<file path="config.mk">
export PLATFORM = asap7
export DESIGN_NAME = conv3x3_mac_sequencer
export DESIGN_NICKNAME = d
export VERILOG_FILES = /design/src/rtl/conv_pkg.sv /design/src/rtl/mac_accum.sv /design/src/rtl/conv3x3_mac_sequencer.sv
export SDC_FILE = /design/constraint.sdc
export NUM_CORES = 1
export LEC_CHECK = 0
export BUFFER_PORTS_ARGS = -buffer_cell BUFx2_ASAP7_75t_R
export CAP_MARGIN = 30
export CELL_PAD_IN_SITES_DETAIL_PLACEMENT = 0
export CELL_PAD_IN_SITES_GLOBAL_PLACEMENT = 1
export CORE_MARGIN = 1
export CORE_UTILIZATION = 50
export CORNER = TC
export CTS_BUF_LIST = BUFx4_ASAP7_75t_R
export DETAILED_ROUTE_END_ITERATION = 10
export GPL_TIMING_DRIVEN = 0
export MAX_ROUTING_LAYER = M5
export PLACE_DENSITY = 0.92
export SYNTH_ARGS = -nofsm -noshare
export SYNTH_HDL_FRONTEND = slang
export SYNTH_HIERARCHICAL = 1
export SYNTH_MINIMUM_KEEP_SIZE = 0
export SYNTH_SLANG_ARGS = --single-unit
export TNS_END_PERCENT = 10
</file>
<file path="constraint.sdc">
# times in ps, capacitances in fF
create_clock -name i_clk -period 2310 [get_ports i_clk]
set_input_delay 231 -clock i_clk [delete_from_list [all_inputs] [get_ports i_clk]]
set_output_delay 231 -clock i_clk [all_outputs]
set_load 0.5 [all_outputs]
</file>
<file path="src/rtl/conv_pkg.sv">
// Shared types and constants for the single-MAC 3x3 convolution sequencer.
package conv_pkg;

  typedef enum logic [2:0] {
    IDLE   = 3'd0,
    LOAD_W = 3'd1,
    MAC    = 3'd2,
    OUT    = 3'd3,
    DONE   = 3'd4
  } state_t;

  localparam int NTAPS = 9;
  localparam int KDIM  = 3;

  // Nine full-width products need four guard bits above the product width.
  function automatic int min_accw(input int xw, input int ww);
    return xw + ww + 4;
  endfunction

endpackage

</file>
<file path="src/rtl/mac_accum.sv">
// Signed multiply-accumulate: full-width product, sign-extended into a wrapping accumulator.
module mac_accum #(
  parameter int XW   = 8,
  parameter int WW   = 8,
  parameter int ACCW = 20
) (
  input  logic                   clk,
  input  logic                   rst_n,
  input  logic                   clr,
  input  logic                   en,
  input  logic signed [XW-1:0]   x,
  input  logic signed [WW-1:0]   w,
  output logic signed [ACCW-1:0] sum
);

  logic signed [XW+WW-1:0] prod;
  logic signed [ACCW-1:0]  prod_ext;
  logic signed [ACCW-1:0]  acc;

  assign prod     = x * w;
  assign prod_ext = $signed({{(ACCW-XW-WW){prod[XW+WW-1]}}, prod});
  // sum is the value acc takes on an enabled edge; the owner can capture it on the last tap.
  assign sum      = acc + prod_ext;

  always_ff @(posedge clk) begin
    if (!rst_n) begin
      acc <= '0;
    end else if (clr) begin
      acc <= '0;
    end else if (en) begin
      acc <= sum;
    end
  end

endmodule

</file>
<file path="src/rtl/conv3x3_mac_sequencer.sv">
// Valid-mode 3x3 convolution controller: loads 9 weights, then walks windows row-major
// through one MAC, issuing 9 pixel reads per window and emitting one result per window.
module conv3x3_mac_sequencer
  import conv_pkg::*;
#(
  parameter int XW    = 8,
  parameter int WW    = 8,
  parameter int ACCW  = 20,
  parameter int IMG_W = 8,
  parameter int IMG_H = 8,
  parameter int AW    = 6
) (
  input  logic                   i_clk,
  input  logic                   i_rst_n,
  input  logic                   i_start,
  input  logic                   i_w_valid,
  input  logic signed [WW-1:0]   i_w,
  output logic                   o_w_ready,
  output logic                   o_pix_rd,
  output logic [AW-1:0]          o_pix_addr,
  input  logic signed [XW-1:0]   i_pix_data,
  output logic signed [ACCW-1:0] o_result,
  output logic                   o_valid,
  input  logic                   i_ready,
  output logic                   o_busy,
  output logic                   o_done
);

  localparam int RW = (IMG_H > 2) ? $clog2(IMG_H) : 1;
  localparam int CW = (IMG_W > 2) ? $clog2(IMG_W) : 1;
  localparam logic [3:0] LAST_W   = 4'(NTAPS - 1);
  localparam logic [3:0] LAST_TAP = 4'(NTAPS);
  localparam logic [RW-1:0] LAST_R = RW'(IMG_H - 3);
  localparam logic [CW-1:0] LAST_C = CW'(IMG_W - 3);

  if (ACCW < min_accw(XW, WW)) begin : g_accw_check
    $error("ACCW narrower than XW+WW+4");
  end

  state_t state, state_nxt;

  logic [3:0]           k;
  logic [3:0]           t;
  logic [3:0]           tap_d;
  logic [RW-1:0]        r;
  logic [CW-1:0]        c;
  logic signed [WW-1:0] w [NTAPS];
  logic signed [WW-1:0] w_sel;
  logic signed [ACCW-1:0] mac_sum;
  logic                 mac_clr;
  logic                 mac_en;
  logic                 last_w;
  logic                 last_win;
  logic                 out_hs;
  int                   row;
  int                   col;

  // Handshakes: a transfer happens on a rising edge where valid and ready are both high.
  // Weights: i_w_valid/o_w_ready. Results: o_valid/i_ready; o_result holds until the transfer.
  assign last_w   = (state == LOAD_W) && i_w_valid && (k == LAST_W);
  assign last_win = (r == LAST_R) && (c == LAST_C);
  assign out_hs   = (state == OUT) && i_ready;

  always_ff @(posedge i_clk) begin
    if (!i_rst_n) begin
      state <= IDLE;
    end else begin
      state <= state_nxt;
    end
  end

  always_comb begin
    state_nxt = state;
    o_w_ready = 1'b0;
    o_pix_rd  = 1'b0;
    o_valid   = 1'b0;
    o_busy    = 1'b1;
    o_done    = 1'b0;
    case (state)
      IDLE: begin
        o_busy = 1'b0;
        if (i_start) state_nxt = LOAD_W;
      end
      LOAD_W: begin
        o_w_ready = 1'b1;
        if (last_w) state_nxt = MAC;
      end
      MAC: begin
        o_pix_rd = (t != LAST_TAP);
        if (t == LAST_TAP) state_nxt = OUT;
      end
      OUT: begin
        o_valid = 1'b1;
        if (out_hs) state_nxt = last_win ? DONE : MAC;
      end
      DONE: begin
        o_done    = 1'b1;
        state_nxt = IDLE;
      end
      default: state_nxt = IDLE;
    endcase
  end

  // Tap t maps to window offset (t/3, t%3); the address is driven only while reading.
  always_comb begin
    row        = int'(r) + int'(t) / KDIM;
    col        = int'(c) + int'(t) % KDIM;
    o_pix_addr = '0;
    if (o_pix_rd) o_pix_addr = AW'(row * IMG_W + col);
  end

  always_ff @(posedge i_clk) begin
    if (!i_rst_n) begin
      k        <= '0;
      t        <= '0;
      tap_d    <= '0;
      r        <= '0;
      c        <= '0;
      o_result <= '0;
      for (int i = 0; i < NTAPS; i++) w[i] <= '0;
    end else begin
      tap_d <= t;
      case (state)
        IDLE: begin
          if (i_start) begin
            k <= '0;
            r <= '0;
            c <= '0;
          end
        end
        LOAD_W: begin
          if (i_w_valid) begin
            w[k] <= i_w;
            k    <= k + 4'd1;
          end
        end
        MAC: begin
          if (t == LAST_TAP) begin
            t        <= '0;
            o_result <= mac_sum;
          end else begin
            t <= t + 4'd1;
          end
        end
        OUT: begin
          if (i_ready) begin
            if (c == LAST_C) begin
              c <= '0;
              r <= r + RW'(1);
            end else begin
              c <= c + CW'(1);
            end
          end
        end
        default: ;
      endcase
    end
  end

  // Read data lags the strobe by one cycle, so tap t consumes the pixel read at t-1.
  assign mac_clr = (state == MAC) && (t == 4'd0);
  assign mac_en  = (state == MAC) && (t != 4'd0);
  assign w_sel   = (tap_d < LAST_TAP) ? w[tap_d] : '0;

  mac_accum #(
    .XW  (XW),
    .WW  (WW),
    .ACCW(ACCW)
  ) u_mac (
    .clk  (i_clk),
    .rst_n(i_rst_n),
    .clr  (mac_clr),
    .en   (mac_en),
    .x    (i_pix_data),
    .w    (w_sel),
    .sum  (mac_sum)
  );

endmodule

</file>
======== Word-level counts from Yosys, hierarchy flattened ========
Memory sizes are Yosys's and may differ from the RTL's. A register that Yosys moved wholly into a read port is not among the register bits.
Cells that the tools add are included.
storage, ports and cells
  input bits .............................. 21
  flip-flop bits (word level) ............. 61
  output and inout bits ................... 31
  logic and storage cells ................. 89
  memories ................................ 1
  bits in writable memories ............... 72
operators by class
  equal/unequal tests ..................... 16
  reduce and logical (&&, ||, !) cells .... 18
  divide/modulo/power cells ............... 2
  multiply operators ...................... 1
  add/subtract/negate cells ............... 8
  muxes and demuxes ....................... 33
  $lt $le $gt $ge ......................... 1
  bitwise operators ....................... 1
memory list
  memory  words  bits a word  rd ports  clocked after memory_dff  wr ports  RTL line                     text
  w       9      8            1         1                         9         conv3x3_mac_sequencer.sv:47  logic signed [WW-1:0] w [NTAPS];
operators with widths
  kind                                                                     count
  5-bit by 3-bit divider with 32-bit output, second input constant         1
  5-bit by 3-bit remainder unit with 32-bit output, second input constant  1
  3-bit two-way mux                                                        10
  20-bit by 16-bit adder with 20-bit output                                1
  4-bit two-way mux                                                        5
  8-bit by 8-bit multiplier with 16-bit output                             1
  8-bit two-way mux                                                        2
  2-bit != test, second input constant                                     7
  3-bit one-hot mux with 2 select lines                                    2
  3-bit one-hot mux with 4 select lines                                    1
  1-bit two-way mux                                                        11
  3-bit equality test, second input constant                               3
  4-bit by 1-bit adder with 4-bit output, second input constant            2
  4-bit equality test, second input constant                               2
  4-bit one-hot mux with 2 select lines                                    1
  4-bit AND reduction                                                      2
  8-bit OR reduction                                                       1
  3-bit by 1-bit adder with 3-bit output, second input constant            2
  4-bit by 6-bit adder with 6-bit output                                   1
  6-bit adder                                                              1
  3-bit by 2-bit equality test with 1-bit output, second input constant    2
  1-bit logical AND                                                        6
  6-bit two-way mux                                                        1
  3-bit AND reduction                                                      2
  11 further kinds                                                         12

======== Depth between registers and ports, before layout ========
Gate-level depths: netlist of run 1.
  word-level depth ........................ 6
  depth in mapped cells ................... 29
  depth with buffers taken out ............ 26

======== Modules after synthesis ========
Netlist of run 1, hierarchy kept.
modules (own cells, without submodules)
  module                 seq. area each (um^2)  area an instance (um^2)  cells an instance  instances
  conv3x3_mac_sequencer  32.951                 85.789                   718                1
  mac_accum              5.832                  66.762                   562                1

======== Least setup slack after synthesis of run 1 ========
Ideal clock, no wire load.
  path kind ............................... register to register
  start ................................... register tap_d[0]
  end ..................................... register o_result[18]
  path slack .............................. 1318.3 ps
  path buffers ............................ 3
  stages on the path, launching flop included .. 27
  required time ........................... 2289.9 ps
  clock period less this slack ............ 991.7 ps
  library setup time ...................... 20.1 ps
  arrival time ............................ 971.6 ps
  path through ............................ DFFHQNx1 -> BUFx2 -> BUFx2 -> NAND2x1 -> OA211x2 -> OR3x1 -> AO32x1 -> BUFx2 -> NAND2x1 -> FAx1 -> FAx1 -> INVx1 -> FAx1 -> INVx1 -> FAx1 -> FAx1 -> INVx1 -> FAx1 -> INVx1 -> MAJx2 -> OA21x2 -> AO211x2 -> AO221x1 -> OA211x2 -> OA211x2 -> XNOR2x1 -> OA211x2
between the ends
  word-level cells in the longest chain between the ends .. 4
ends and longest elaborated chain
  what                                          RTL line                      text
  start, declared                               conv3x3_mac_sequencer.sv:44   logic [3:0] tap_d;
  start signal, assigned                        conv3x3_mac_sequencer.sv:122  tap_d <= t;
  4-bit < comparator                            conv3x3_mac_sequencer.sv:163  assign w_sel = (tap_d < LAST_TAP) ? w[tap_d] : '0;
  8-bit two-way mux                             conv3x3_mac_sequencer.sv:163
  named net w_sel[2]                            conv3x3_mac_sequencer.sv:48   logic signed [WW-1:0] w_sel;
  8-bit by 8-bit multiplier with 16-bit output  mac_accum.sv:20               assign prod = x * w;
  20-bit by 16-bit adder with 20-bit output     mac_accum.sv:23               assign sum = acc + prod_ext;
  named net mac_sum[18]                         conv3x3_mac_sequencer.sv:49   logic signed [ACCW-1:0] mac_sum;
  end signal, assigned                          conv3x3_mac_sequencer.sv:140  o_result <= mac_sum;
  end, declared                                 conv3x3_mac_sequencer.sv:22   output logic signed [ACCW-1:0] o_result,
The timed path passes the listed nets, and every way through them passes these cells.
A chain may end at the register's enable or synchronous reset.

======== Final worst setup path of run 1 ========
Same ends and word-level chain as after synthesis.

==> results of run 1 <==
[metal layers]
metal	part of all wire (%)	global-route usage [%]	vias to the layer above
M3	51	20.7	550
M4	7.5	1.77	61
M7	0	-	-
M6	0	-	0
M1	-	-	4189
M2	39	23.7	6004
M5	2.1	2.04	0
[power groups by stage]
stage / registers, W / clock network [W] / logic, W
after floorplan: 0.0000788 / 0 / 0.000271
final: 0.0000761 / 0.0000481 / 0.000297
after global placement: 0.0000791 / 0 / 0.000294
after detailed placement: 0.0000791 / 0 / 0.000297
after global routing: 0.0000763 / 0.0000503 / 0.000311
after CTS: 0.0000761 / 0.0000482 / 0.000298
[registers in the layout, summed over array words and instances, names as in the netlist]
| signal | flops |
|---|---|
| o_result | 20 |
| w | 72 |
| tap_d | 4 |
| state | 3 |
| u_mac/acc | 20 |
| c | 3 |
| k | 4 |
| r | 3 |
| t | 4 |
[through the flow]
step / hold WS, ps / cell area (um2) / cells
after floorplan: 61.5 / 153 / 1280
after global placement: 62.3 / 159 / 1444
after detailed placement: 63.0 / 159 / 1444
after CTS: 62.6 / 162 / 1476
after global routing: 64.5 / 162 / 1476
final: 62.6 / 162 / 1476
[worst paths after layout]
check / from / to / cells past startpoint
max: tap_d[0]$_SDFF_PN0_ / o_result[18]$_SDFFE_PN0P_ / 26
min: w[8][3]$_SDFFCE_PN0P_ / w[8][3]$_SDFFCE_PN0P_ / 2
max reg2reg: tap_d[0]$_SDFF_PN0_ / o_result[18]$_SDFFE_PN0P_ / 26
min reg2reg: w[8][3]$_SDFFCE_PN0P_ / w[8][3]$_SDFFCE_PN0P_ / 2
[cells in the final DEF (no fill, tap or decap), drive strengths merged, types with 14 or more instances in the layout]
cell type  Yosys  layout
OR3           37      37
XNOR2         63      63
AO21         112     112
AO32          19      19
AND4          14      14
OA211         85      85
OA21          34      34
AND2          65      65
FA            68      68
AND3          98      98
BUF           86     141
INV          211     222
DFFHQN       133     133
XOR2          29      29
NAND2        108     108
NOR2          29      29
[kinds of logic after synthesis]
family,count (synthesis),share of synthesized area (%)
DFF,133,25.4
buffers and inverters,297,10.5
xor gates and xnor gates,92,9.69
AOI/OAI and AO/OA,300,21.5
adders and majority gates,77,9.87
and+or+nand+nor,381,23.0
[cells in the mapped netlist, types with 3 or more instances]
cell type	n	area, um2
INVx1	208	9.10
AO221x1	4	0.583
NAND2x1	102	8.92
AO211x2	4	0.933
XOR2x2	29	4.65
OR2x2	12	1.05
DFFHQNx1	133	38.8
AND4x1	14	1.43
BUFx2	75	5.47
NOR2x1	29	2.54
AO32x1	19	2.22
AO22x1	4	0.525
NAND2x2	6	0.875
AND3x4	3	0.612
AOI211x1	9	1.57
MAJx2	9	1.18
AOI21x1	13	1.52
AND3x1	95	8.31
NOR3x1	5	0.802
AND2x4	4	0.583
FAx1	68	13.9
AO21x1	112	9.80
OR3x1	37	3.24
XNOR2x2	61	9.78
AND2x2	61	5.34
OA21x2	34	3.47
OA211x2	85	9.91
OAI21x1	9	1.05
OR4x1	7	0.714
OAI22x1	3	0.437
BUFx6f	5	0.729
BUFx3	6	0.525
[layout make-up]
cell class	instances	area share, %
multi-input combinational	850	60.2
inverter	211	5.72
buffer	86	4.14
clock buffer	19	1.19
clock inverter	13	1.01
timing repair buffer	36	1.62
sequential	133	23.9
tap	128	2.30
[worst max-delay path, stage by stage, from the launching register on]
cell      delay, ps
DFFHQNx1         61
BUFx2            40
BUFx2            52
NAND2x1          13
OA211x2          40
OR3x1            33
AO32x1           48
BUFx2            44
NAND2x1          26
FAx1             62
FAx1             53
INVx1            22
FAx1             42
INVx1            19
FAx1             85
FAx1             85
INVx1            26
FAx1             46
INVx1            19
MAJx2            32
OA21x2           29
AO211x2          29
AO221x1          30
OA211x2          37
OA211x2          38
XNOR2x1          23
OA211x2          32
==> run_results.csv, run 1 <==
group,metric,value,unit
timing,finalCritPeriodShare,47.0,%
setup_path,reg2reg_slack,1224,ps
timing,finalCriticalPeriod,1086,ps
timing,finalSetupTns,0,ps
timing,worst_slew_pin_slew,154,ps
clock_network,postCtsSetupBuffers,0,
route,wirelength,3110,um
run_status,outcome,"finished, final reports clean",
final_layout,multi_input_area,97.7,um2
die,die_w,19.5,um
route,wl_m4,235,um
power_and_ir_drop,powerDensity,2590,nW/um2
min_path,hp-class,"reg2reg",
route,wl_m2,1220,um
synth,synth_ff_type,"DFFHQNx1",
power_and_ir_drop,p_switching,0.000191,W
power_and_ir_drop,sequentialPowerShare,18.1,%
timing,setup_viol,0,
route,drt_iter0_markers,338,
grt,grt_first_pass_wirelength,4920,um
setup_path,endpoint_kind,"register",
grt,first_global_vias,9868,
place,dp_hpwl,2380,um
clock_network,clock_sinks,133,
final_layout,fin_nets,1424,
route,vias_per_cell,7.32,
final_layout,fillers,1570,
setup_path,arrival,1157,ps
clock_network,cts_resized,0,
route,wl_m3,1590,um
die,initial_utilization,50.8,%
final_layout,fin_util,54.1,%
power_and_ir_drop,p_leak,160,nW
run,max-cap-violations,0,
clock_network,h-tree-depth,4,
synth,yosys_warnings,33,
timing,hold_viol,0,
clock_network,cts_tree,"done",
synth,syn-num-nets,1369,
timing,fmax,0.921,GHz
timing,clock_skew,7.12,ps
clock_network,cts_max_path_buffers,2,
power_and_ir_drop,power.share.clock,11.4,%
route,ant_nets,0,
die,ios,52,
power_and_ir_drop,power.internal,0.000230,W
synth,synth.avg_cell_area,0.119,um2
timing,drv_slew,0,
final_layout,layout-drive-gt1-share,34.8,%
clock_network,clock_latency,79,ps
route,drt-pass1-iter-count,4,
die,die_h,19.5,um
synth,syn-instance-count,1280,
setup_path,cp-start-kind,"register",
route,drc,0,
power_and_ir_drop,power,0.000421,W
clock_network,root_buffer,"BUFx4",
setup_path,worstPathMaxFanout,10,
grt,track_usage,13.0,%
synth,synthArstFlopShare,0,%
power_and_ir_drop,p_sw_share,45.4,%
clock_network,clk_pin_slew_worst_paths,29,ps
place,port_buffers,36,
synth,ys_seq_area_share,25.4,%
power_and_ir_drop,combPwrFrac,70.5,%
synth,ys_types,42,
die,core,300,um2
synth,syn_area,153,um2
place,pre_cts_ws,1235,ps
final_layout,num_antenna_cells,0,
grt,grt_max_degree,17,
die,fp-row-count,64,
timing,finalWorstSetupSlack,1224,ps
timing,rsz0062_at_grt,"false",
clock_network,ctsHoldBuffers,0,
setup_path,required,2381,ps
power_and_ir_drop,ir_drop,1.08,mV
synth,yosys_register_bits,133,
timing,slew-limit-headroom,52.0,%
clock_network,cts_buffers,17,
grt,overflow,0,
final_layout,regArea,38.8,um2
final_layout,area_delta_synth_final,6.52,%
place,place_congestion,0.639,
route,vias,10800,
die,dieArea,379,um2
setup_path,crit_type,"reg2reg",
route,wl_per_cell,2.11,um
No activity file was read; power rests on OpenSTA's default activity.
==> run 2: changes to the inputs <==
--- a/config.mk
+++ b/config.mk
@@ -10,13 +10,13 @@
 export CELL_PAD_IN_SITES_DETAIL_PLACEMENT = 0
 export CELL_PAD_IN_SITES_GLOBAL_PLACEMENT = 1
 export CORE_MARGIN = 1
-export CORE_UTILIZATION = 50
+export CORE_UTILIZATION = 45
 export CORNER = TC
 export CTS_BUF_LIST = BUFx4_ASAP7_75t_R
 export DETAILED_ROUTE_END_ITERATION = 10
 export GPL_TIMING_DRIVEN = 0
 export MAX_ROUTING_LAYER = M5
-export PLACE_DENSITY = 0.92
+export PLACE_DENSITY = 0.88
 export SYNTH_ARGS = -nofsm -noshare
 export SYNTH_HDL_FRONTEND = slang
 export SYNTH_HIERARCHICAL = 1
==> constraint.sdc (replaced) <==
# times in ps, capacitances in fF
create_clock -name i_clk -period 970 [get_ports i_clk]
set_input_delay 97 -clock i_clk [delete_from_list [all_inputs] [get_ports i_clk]]
set_output_delay 97 -clock i_clk [all_outputs]
set_load 0.5 [all_outputs]
==> run 2 against run 1 <==
  * The flow now finishes with violations (setup timing)
  * First-iteration DRC count is 12% lower
  * Final area is 2.7% higher
  * Sequential cell count unchanged
  * Non-clock buffer count is 21 higher
  * Clock skew up 0.34 ps
  * Fmax grew 12%
  * Clock-buffer cell count fell by 1
  * Power is 150% higher
  * Clock power rose by 140%
  * Combinational power is 150% higher
  * Critical path type unchanged
  * Critical endpoint unchanged
  * Largest cell class unchanged
==> run_results.csv, run 2 (synthesis results as in run 1) <==
group,metric,value,unit
die,initial_utilization,45.9,%
clock_network,clock_sinks,133,
timing,worst_slew_pin_slew,161,ps
timing,finalWorstSetupSlack,-1.23,ps
place,pre_cts_ws,-102,ps
route,vias_per_cell,7.28,
timing,clock_skew,7.47,ps
grt,overflow,0,
final_layout,layout-drive-gt1-share,36.4,%
grt,busiest_layer,"M2",
grt,track_usage,12.5,%
grt,grt_max_degree,17,
grt,grt_use_m3,19.6,%
place,port_buffers,36,
run,max-cap-violations,0,
timing,rsz0062_at_grt,"true",
route,vias,10900,
setup_path,crit_path_frequent_cell,"FAx1",
timing,slew-limit-headroom,49.6,%
clock_network,clk_pin_slew_worst_paths,28,ps
setup_path,crit_type,"reg2reg",
timing,finalCriticalPeriod,971,ps
grt,first_global_vias,10200,
die,core,332,um2
power_and_ir_drop,p_leak,168,nW
final_layout,top_register,"w",
power_and_ir_drop,ir_drop,2.62,mV
min_path,hp-class,"in2reg",
run_status,violations,"setup timing",
clock_network,ctsHoldBuffers,0,
power_and_ir_drop,powerDensity,6210,nW/um2
setup_path,worstPathMaxFanout,10,
setup_path,path_buf_inv,7,
place,placedCellCount,1450,
place,place_congestion,0.636,
timing,finalSetupTns,-1.23,ps
timing,drv_slew,0,
clock_network,cts_max_path_buffers,2,
die,die_h,20.4,um
clock_network,cts_buffers,17,
clock_network,clock_latency,81,ps
die,fp-row-count,67,
final_layout,layout.cells.non_filler,1503,
final_layout,layout_commonest_cell,"INVx1",
route,wirelength,3210,um
setup_path,required,1038,ps
clock_network,root_buffer,"BUFx4",
setup_path,crit_slowest_cell,"FAx1",
timing,whs,43.7,ps
setup_path,cp_top_family,"adder cells",
final_layout,fin_nets,1445,
die,die_w,20.4,um
route,ant_nets,0,
die,dieArea,417,um2
final_layout,num_antenna_cells,0,
final_layout,largestRegisters,"w (72), o_result (20), u_mac/acc (20)",
grt,grtUsagem2,22.8,%
timing,finalCritPeriodShare,100,%
final_layout,layout_common_cells,"INVx1 (206), DFFHQNx1 (132), AO21x1 (112)",
grt,m4_usage,1.86,%
timing,setup_viol,1,
place,place_area,159,um2
setup_path,endpoint_kind,"register",
run_status,outcome,"finished with violations",
timing,fmax,1.03,GHz
route,drc,0,
route,wl_per_cell,2.13,um
clock_network,cts_tree,"done",
clock_network,h-tree-depth,4,
die,ios,52,
timing,hold_viol,0,
route,drt_iter0_markers,296,
final_layout,design_area,167,um2
grt,grt_first_pass_wirelength,5090,um
setup_path,cp-start-kind,"register",
route,drt-pass1-iter-count,4,
final_layout,largest_reg_flops,72,
setup_path,cpPeakStageDelay,66,ps
place,dp_hpwl,2430,um
setup_path,arrival,1039,ps
final_layout,area_delta_synth_final,9.37,%
[run 2: cell count changes in the layout (fill, tap and decap cells not counted), sizes merged]
cell	previous run	this run
BUF	141	161
CKINVDC	2	6
INV	222	219
[run 2: stage by stage]
step	total power, W	utilization [%]
after floorplan	0.000833	-
after CTS	0.00104	50.1
after detailed placement	0.000900	47.9
after global routing	0.00108	50.2
final	0.00104	50.2
after global placement	0.000896	47.9
[run 2: timing repair]
action                                  4_1_cts  5_1_grt
endpoints found under the setup margin       14        5
pin swaps                                    17        5
gates resized for setup                      30        9
endpoints found under the hold margin         0        0
setup buffers                                21        0
[run 2: worst paths after layout]
| kind | from | to | slack [ps] | cells past startpoint |
|---|---|---|---|---|
| setup / recovery | tap_d[0]$_SDFF_PN0_ | o_result[18]$_SDFFE_PN0P_ | -1 | 29 |
| hold / removal | i_rst_n | u_mac/acc[17]$_SDFFE_PP0P_ | 44 | 2 |
| setup reg to reg | tap_d[0]$_SDFF_PN0_ | o_result[18]$_SDFFE_PN0P_ | -1 | 29 |
| hold reg to reg | w[8][3]$_SDFFCE_PN0P_ | w[8][3]$_SDFFCE_PN0P_ | 62 | 2 |
[run 2: worst register-to-register path: cells and delay by family, from the launching register on]
family	cells	stage delay [ps]
and+or+nand+nor	5	113
xor gates and xnor gates	2	60
DFF	1	64
AOI/OAI and AO/OA	8	252
adders and majority gates	7	315
buffers and inverters	7	155
[run 2: report_power, final]
group	internal [W]	switching, W
registers	0.000175	0.00000642
logic	0.000353	0.000387
clock network	0.0000419	0.0000737
[run 2: layout make-up]
class                      count  area, um2
fill                        1750        165
sequential                   133       38.8
inverter                     211       9.35
buffer                        86       7.64
clock inverter                14       2.67
clock buffer                  18       1.84
multi-input combinational    850       98.0
timing repair buffer          57       4.64
tap                          134       3.91
[run 2: layer usage]
layer / wire, um / share of wire, %
M3: 1620 / 50
M6: 0 / 0
M5: 84 / 2.6
M7: 0 / 0
M2: 1260 / 39
M4: 245 / 7.6
